### src/rtl/fpr_cdb_arbiter_pkg.sv
// Shared CDB types plus the FPR CDB arbiter configuration.
// Unit order on the FPR CDB: 0 fdiv, 1 fmul, 2 fadd, 3 fsqrt.
package fpr_cdb_arbiter_pkg;

    localparam int ROB_WIDTH = 6;

    typedef struct packed {
        logic                 valid;
        logic [ROB_WIDTH-1:0] tag;
        logic [31:0]          data;
    } cdb_t;

    localparam int FPR_CDB_N_REQ   = 4;
    localparam int FPR_CDB_MAX_LAT = 4;

    localparam int FDIV_LAT  = 0;
    localparam int FSQRT_LAT = 0;
    localparam int FADD_LAT  = 2;
    localparam int FMUL_LAT  = 1;

    localparam logic [FPR_CDB_N_REQ-1:0][31:0] FPR_CDB_LAT = {
        32'(FSQRT_LAT), 32'(FADD_LAT), 32'(FMUL_LAT), 32'(FDIV_LAT)
    };

endpackage

### src/rtl/rr_arbiter.sv
// Combinational round-robin pick: first eligible index at or after rr.
// Shared with the integer CDB arbiter.
module rr_arbiter #(
    parameter  int N  = 4,
    localparam int IW = (N > 1) ? $clog2(N) : 1
) (
    input  logic [N-1:0]  elig,
    input  logic [IW-1:0] rr,
    output logic [N-1:0]  gnt,
    output logic [IW-1:0] win
);

    logic [IW-1:0] idx;
    logic          found;

    always_comb begin
        gnt   = '0;
        win   = '0;
        idx   = '0;
        found = 1'b0;
        for (int k = 0; k < N; k++) begin
            idx = IW'((32'(rr) + 32'(k)) % 32'(N));
            if (!found && elig[idx]) begin
                found = 1'b1;
                win   = idx;
            end
        end
        gnt[win] = found;
    end

endmodule

### src/rtl/fpr_cdb_arbiter.sv
// FPR CDB arbiter: grants one unit per cycle into a free fixed-latency
// result slot, samples its data LAT cycles later and broadcasts it.
module fpr_cdb_arbiter
    import fpr_cdb_arbiter_pkg::*;
#(
    parameter int                     N_REQ   = 4,
    parameter int                     MAX_LAT = 4,
    parameter logic [N_REQ-1:0][31:0] LAT     = '0
) (
    input  logic                                clk,
    input  logic                                reset_n,
    input  logic [N_REQ-1:0]                    req_valid,
    output logic [N_REQ-1:0]                    req_ready,
    input  logic [N_REQ-1:0][ROB_WIDTH-1:0]     req_tag,
    input  logic [N_REQ-1:0][31:0]              res_data,
    output cdb_t                                fpr_cdb
);

    localparam int IW = (N_REQ > 1) ? $clog2(N_REQ) : 1;
    localparam int LW = (MAX_LAT > 0) ? $clog2(MAX_LAT + 1) : 1;

    logic [MAX_LAT:0]                busy, busy_n;
    logic [MAX_LAT:0][IW-1:0]        slot_src, src_n;
    logic [MAX_LAT:0][ROB_WIDTH-1:0] slot_tag, tag_n;
    logic [IW-1:0]                   rr, rr_n;
    logic [N_REQ-1:0][LW-1:0]        lat_of;
    logic [N_REQ-1:0]                elig, gnt;
    logic [IW-1:0]                   win;
    logic [LW-1:0]                   gnt_lat;
    logic                            any_gnt;
    cdb_t                            cdb_n;

    always_comb begin
        for (int i = 0; i < N_REQ; i++) begin
            lat_of[i] = LW'(LAT[i]);
            elig[i]   = req_valid[i] && !busy[lat_of[i]];
        end
    end

    rr_arbiter #(.N(N_REQ)) u_rr (
        .elig (elig),
        .rr   (rr),
        .gnt  (gnt),
        .win  (win)
    );

    assign any_gnt   = |gnt;
    assign gnt_lat   = lat_of[win];
    assign req_ready = reset_n ? gnt : '0;

    always_comb begin
        busy_n      = busy >> 1;
        src_n       = slot_src >> IW;
        tag_n       = slot_tag >> ROB_WIDTH;
        rr_n        = rr;
        cdb_n       = fpr_cdb;
        cdb_n.valid = 1'b0;
        if (any_gnt) begin
            rr_n = (win == IW'(N_REQ - 1)) ? '0 : win + IW'(1);
        end
        // Slot L lands at index L-1 once this cycle's shift is applied.
        if (any_gnt && gnt_lat != '0) begin
            busy_n[gnt_lat - LW'(1)] = 1'b1;
            src_n[gnt_lat - LW'(1)]  = win;
            tag_n[gnt_lat - LW'(1)]  = req_tag[win];
        end
        if (busy[0]) begin
            cdb_n = '{valid: 1'b1, tag: slot_tag[0],
                      data: res_data[slot_src[0]]};
        end else if (any_gnt && gnt_lat == '0) begin
            cdb_n = '{valid: 1'b1, tag: req_tag[win],
                      data: res_data[win]};
        end
    end

    always_ff @(posedge clk) begin
        if (!reset_n) begin
            busy     <= '0;
            slot_src <= '0;
            slot_tag <= '0;
            rr       <= '0;
            fpr_cdb  <= '0;
        end else begin
            busy     <= busy_n;
            slot_src <= src_n;
            slot_tag <= tag_n;
            rr       <= rr_n;
            fpr_cdb  <= cdb_n;
        end
    end

endmodule

### config.mk
export PLATFORM = asap7
export DESIGN_NAME = fpr_cdb_arbiter
export DESIGN_NICKNAME = d
export VERILOG_FILES = /design/src/rtl/fpr_cdb_arbiter_pkg.sv /design/src/rtl/rr_arbiter.sv /design/src/rtl/fpr_cdb_arbiter.sv
export SDC_FILE = /design/constraint.sdc
export NUM_CORES = 1
export LEC_CHECK = 0
export BUFFER_PORTS_ARGS = -buffer_cell BUFx2_ASAP7_75t_R
export CORE_UTILIZATION = 45
export CORNER = TC
export CTS_CLUSTER_SIZE = 24
export DETAILED_ROUTE_END_ITERATION = 8
export PLACE_DENSITY = 0.78
export SLEW_MARGIN = 20
export SYNTH_ARGS = -nofsm -noshare
export SYNTH_HDL_FRONTEND = slang
export SYNTH_SLANG_ARGS = --single-unit
### constraint.sdc
# times in ps, capacitances in fF
create_clock -name clk -period 370 [get_ports clk]
set_input_delay 18.5 -clock clk [delete_from_list [all_inputs] [get_ports clk]]
set_output_delay 18.5 -clock clk [all_outputs]
set_load 5 [all_outputs]
[After elaboration in Yosys (flattened, before gate mapping)]
Cells that the tools add are included.
Cells by class
  reductions and logical operators: 20
  equality and inequality tests: 1
  $lt $le $gt $ge: 9
  bitwise operators: 2
  $add $sub $neg: 5
  mux-type cells: 41
Operators by type and width (count)
  $bmux 32 s2: 2
  $mux 39: 2
  $mux 32: 2
  $bwmux 30: 1
  $mux 24: 1
  $demux 6 s3: 1
  $lt 2x3->1 const B: 6
  $bmux 6 s2: 1
  $mux 2: 6
  $mux 6: 2
  $logic_and 1x1->1: 11
  $bwmux 10: 1
  $mux 1: 10
  $bmux 1 s2: 4
  $mux 4: 2
  $mux 8: 1
  $bmux 3 s2: 1
  $demux 2 s3: 1
  $or 4x5->5: 1
  $add 2x1->2 const B: 2
  $add 2x2->2 const B: 2
  $and 4x4->4: 1
  $logic_not 1->1: 4
  $lt 3x4->1 const B: 1
  12 further kinds: 12
Word-level totals
  register bits after elaboration: 86
  input bits: 158
  logic and storage cells: 94
  output and inout bits: 43

[Depth between registers and ports, before layout]
  depth in word-level cells: 23
  gate-level depth with buffers: 8
  mapped depth without buffers: 6

[Cells and area by module]
From an unflattened synthesis, not the netlist that was laid out.
Second synthesis, totals
  cells, all modules: 349
  area, all modules: 49.732 um^2
By module, submodules not included
  fpr_cdb_arbiter: area each 46.991 um^2, instances 1, sequential area each 11.956 um^2, cells each 319
  rr_arbiter: area each 2.741 um^2, instances 1, sequential area each 0.000 um^2, cells each 30

[Worst setup path before layout]
OpenSTA, ideal clock, no wires.
  kind: reg2reg
  start point: register rr[1]
  end point: register fpr_cdb[1] in the netlist's numbering
  arrival time: 265.2 ps
  required time: 349.4 ps
  cell stages (with the launch flop): 8
  library setup time: 20.6 ps
  period minus slack after synthesis: 285.8 ps
  setup slack: 84.2 ps
  buffers on the path: 2
  cell sequence: DFFHQNx1 > AND2x2 > AO21x1 > AOI221x1 > BUFx3 > BUFx3 > AO221x1 > AO32x1
On the way
  longest elaborated chain between the ends: 20
  elaborated cells on any way between the ends: 41
  classes of those cells: add/sub: 3; order compare: 2; mux: 24; bitwise: 1; reduce/logical: 11
Ends and longest elaborated chain
  start: declaration: line fpr_cdb_arbiter.sv:25  | logic [IW-1:0] rr, rr_n;
  start signal: assignment: line fpr_cdb_arbiter.sv:87  | rr <= rr_n;
  branches (longest 20 deep; another with $lt 2x3->1)
  end signal: assignment: line fpr_cdb_arbiter.sv:88  | fpr_cdb <= cdb_n;
  end: declaration: line fpr_cdb_arbiter.sv:16  | output cdb_t fpr_cdb
Parallel ways; which one is timed is not known. The select of a mux whose other input is x is not followed.
A chain may end at the register's enable or synchronous reset.

[Worst setup path after layout]
  start point: register rr[1]
  end point: output port req_ready[3]
On the way
  longest elaborated chain between the ends: 18
  elaborated cells on any way between the ends: 32
  classes of those cells: add/sub: 3; order compare: 2; mux: 19; bitwise: 1; reduce/logical: 7
Ends and longest elaborated chain
  branches (longest 16 deep; another with $lt 2x3->1)
  $and 4x4->4 (no source line) (*)
  $mux 4 (*): line fpr_cdb_arbiter.sv:49  | assign req_ready = reset_n ? gnt : '0;
  end: declaration: line fpr_cdb_arbiter.sv:13  | output logic [N_REQ-1:0] req_ready,
Every way passes the cells marked *. The select of a mux whose other input is x is not followed.

==> results.md <==
* Post-synth top flop: DFFHQNx1
* # port buffers at 200
* Root buf cell: BUFx2
* Remaining DRCs at 0
* Max clock buf depth at 2
* TritonCTS Sinks at between 40 and 50
* Post-synth ARST share at 0%
* Global routing usage on M3 at 20.2%
* M2 Use GR at 22.6%
* Design area at about 56 sq um
* Starting Density at 47.1%
* Via density at 7.31
* Most frequent cell after synthesis: AO21x1
* Fmax at 2860 MHz
* Core area at 86.8 sq um
* WS Path Type: flip-flop to output port
* P_leak at approximately 45 nW
* Outcome: complete, no violations
* Routed wire length at 1250 microns
* Setup-violating endpoint count in the final report at 0
* Worst-Margin Slew at approximately 150 ps
* RSZ-0062 raised after global routing: false
* Yosys Warn Count at 1
* CP endpoint kind: output port
* Sequential share of the synthesized area at between 20 and 30%
* Clk_skew at between 4 and 5 ps
* HP Class: input pin to flip-flop
* Routed via count at 4418
* Minimum clock period at roughly 350 ps
* Total GRT Usage at approximately 11%
* Synth Net Count at approximately 510
* # IOs at between 200 and 250
* Antenna-violating nets left at 0
* Crit Path Max Fanout at 56
* Data arrival, critical path at 331 ps
* M4 Usage GRT at 5.14%
* First drt pass iteration count at 4
* HPWL after DPL at 957 microns
* Setup TNS at 0 ps
* Top cells by count, synth: AO21x1 (106), INVx1 (45), DFFHQNx1 (41)
* GPL Wtd Cong at 0.560
* M2 Routed Length at 425 microns
* GRT overflow at 0
* Clock transition at path regs at ~36 ps
* Worst IR Drop VDD at approximately 2.9 mV
* Synth Register Bits at 41
* Syn avg cell area at between 0.1 and 0.15 sq um
* Leading post-synthesis cells by cell area: DFFHQNx1 (29%), AO21x1 (23%), AO221x1 (14%)
* Total Nets Final at 694
* WP data required at 352 ps
* Mapped Cells at 351
* Share of cells above drive strength 1 at 45.7%
* Iter 0 DRT Violations at a little under 200
* Synth area leader: DFFHQNx1
* Share of the clock period used by the worst path at 94.4%
* First-pass GRT wire length at 1900 microns
* Synth Cell Area at 40.8 sq um
* Min-delay src: res_data[5]
* Row cnt at 34
* Slew HR at 51.8%
* FF-to-FF path depth at 7
* Area growth syn-to-layout at 36.7%
* Placed insts at around 600
* Max Slew Vio Count at 0
* Critical R2R Capture: fpr_cdb[22]
* Share of the synthesized area in the top cell type at between 20% and 30%
* Largest net degree at the start of global routing at 57
* Final non-filler cell total at 604
* Placed cell areas at 54.8 sq um
* WHS Endpoint: fpr_cdb[5]
* Total of max-cap violations at 0
* Crit path launch type: flip-flop
* H-tree depth at 2
* Total power at 0.569 mW
* R2R Setup Slk at 61 ps
* Worst r2r src: rr[1]
* CTS tree: built
* WL M3 at 558 microns
* Pwr dens at about 10000 nW/um^2
* GRT busiest layer: M2
* Vias in the first global route at 4146
* Number of diodes at 0
* Util after Layout at ~64%
* Hold path cells at 3
* Routed wl M4 at approximately 160 microns
* Wire length per cell at around 2.1 microns
* Worst-Skew Late Latency at around 53 ps
* Die area at 133 sq um
* Die width at roughly 12 microns
* Num CTS Buffers at 5
* Final Hold Fails at 0
* Fill cell count at 504
* Vert. Die Dim at around 12 microns
* Post-synthesis cell type count at 21
where the power goes:
group	internal, mW	leakage [nW]	switching, mW
logic	0.149	35.0	0.174
clock network	0.0214	0.546	0.0414
registers	0.175	9.33	0.00894
flip-flops by register name, summed over array words and instances, names as in the netlist:
name / flops
rr: 2
fpr_cdb: 39
how the worst max path moves through the flow:
stage,start,end,depth (start not counted)
final,rr[1],req_ready[3],6
after global routing,rr[1],req_ready[3],6
after CTS,rr[1],req_ready[0],5
after detailed placement,rr[1],fpr_cdb[3],6
after global placement,rr[1],fpr_cdb[12],7
after floorplan,rr[1],fpr_cdb[1],7
layout make-up:
cell class | count | area (sq um) | area share [%]
multi-input combinational | 227 | 23.3 | 41.8
clock buffer | 7 | 0.554 | 0.992
tap | 68 | 1.98 | 3.55
inverter | 45 | 1.97 | 3.53
timing repair buffer | 216 | 16.0 | 28.7
sequential | 41 | 12.0 | 21.4
kinds of logic (layout without fill, tap and decap cells):
| family | count (synthesis) | after routing | synth area share, % |
|---|---|---|---|
| flip-flops | 41 | 41 | 29.3 |
| buffers and inverters | 83 | 268 | 13.6 |
| XOR/XNOR | 1 | 1 | 0.393 |
| AND/OR/NAND/NOR | 51 | 51 | 11.4 |
| AO/OA/AOI/OAI | 175 | 175 | 45.3 |
metrics by stage:
| step | setup slack, ps | hold WS, ps |
|---|---|---|
| after floorplan | 84.2 | 21.6 |
| after global placement | 73.1 | 52.4 |
| after detailed placement | 67.4 | 52.3 |
| after CTS | 11.3 | 1.25 |
| after global routing | 11.8 | 0.0409 |
| final | 20.8 | 2.71 |
cell usage in the layout (no fill, tap or decap), drive strengths merged:
cell and n:
BUF 223, AO21 106, INV 45, DFFHQN 41
AO221 38, AO32 25, AND3 18, AND2 16
AND4 13, OA211 2, OA21 2, NOR2 2
NAND2 1, OAI21 1, AOI221 1, OR4 1
XNOR2 1
critical path, stage by stage (launching register included):
cell and delay (ps):
DFFHQNx1 76, AND2x2 32, AO21x1 25, AOI221x1 24
BUFx6f 38, AND3x1 33, BUFx2 28
routing by layer:
metal  vias to the layer above  share of wire (%)
M7                           -                  0
M5                           0                8.4
M3                         404                 45
M4                         112                 13
M6                           0                  0
M1                        1689                  -
M2                        2213                 34
timing repair:
item,in CTS,in global routing
setup buffers,0,2
hold buffers,1,3
resized for setup,0,0
endpoints found under the hold margin,1,3
endpoints found under the setup margin,0,1
No activity file was read; power rests on OpenSTA's default activity.
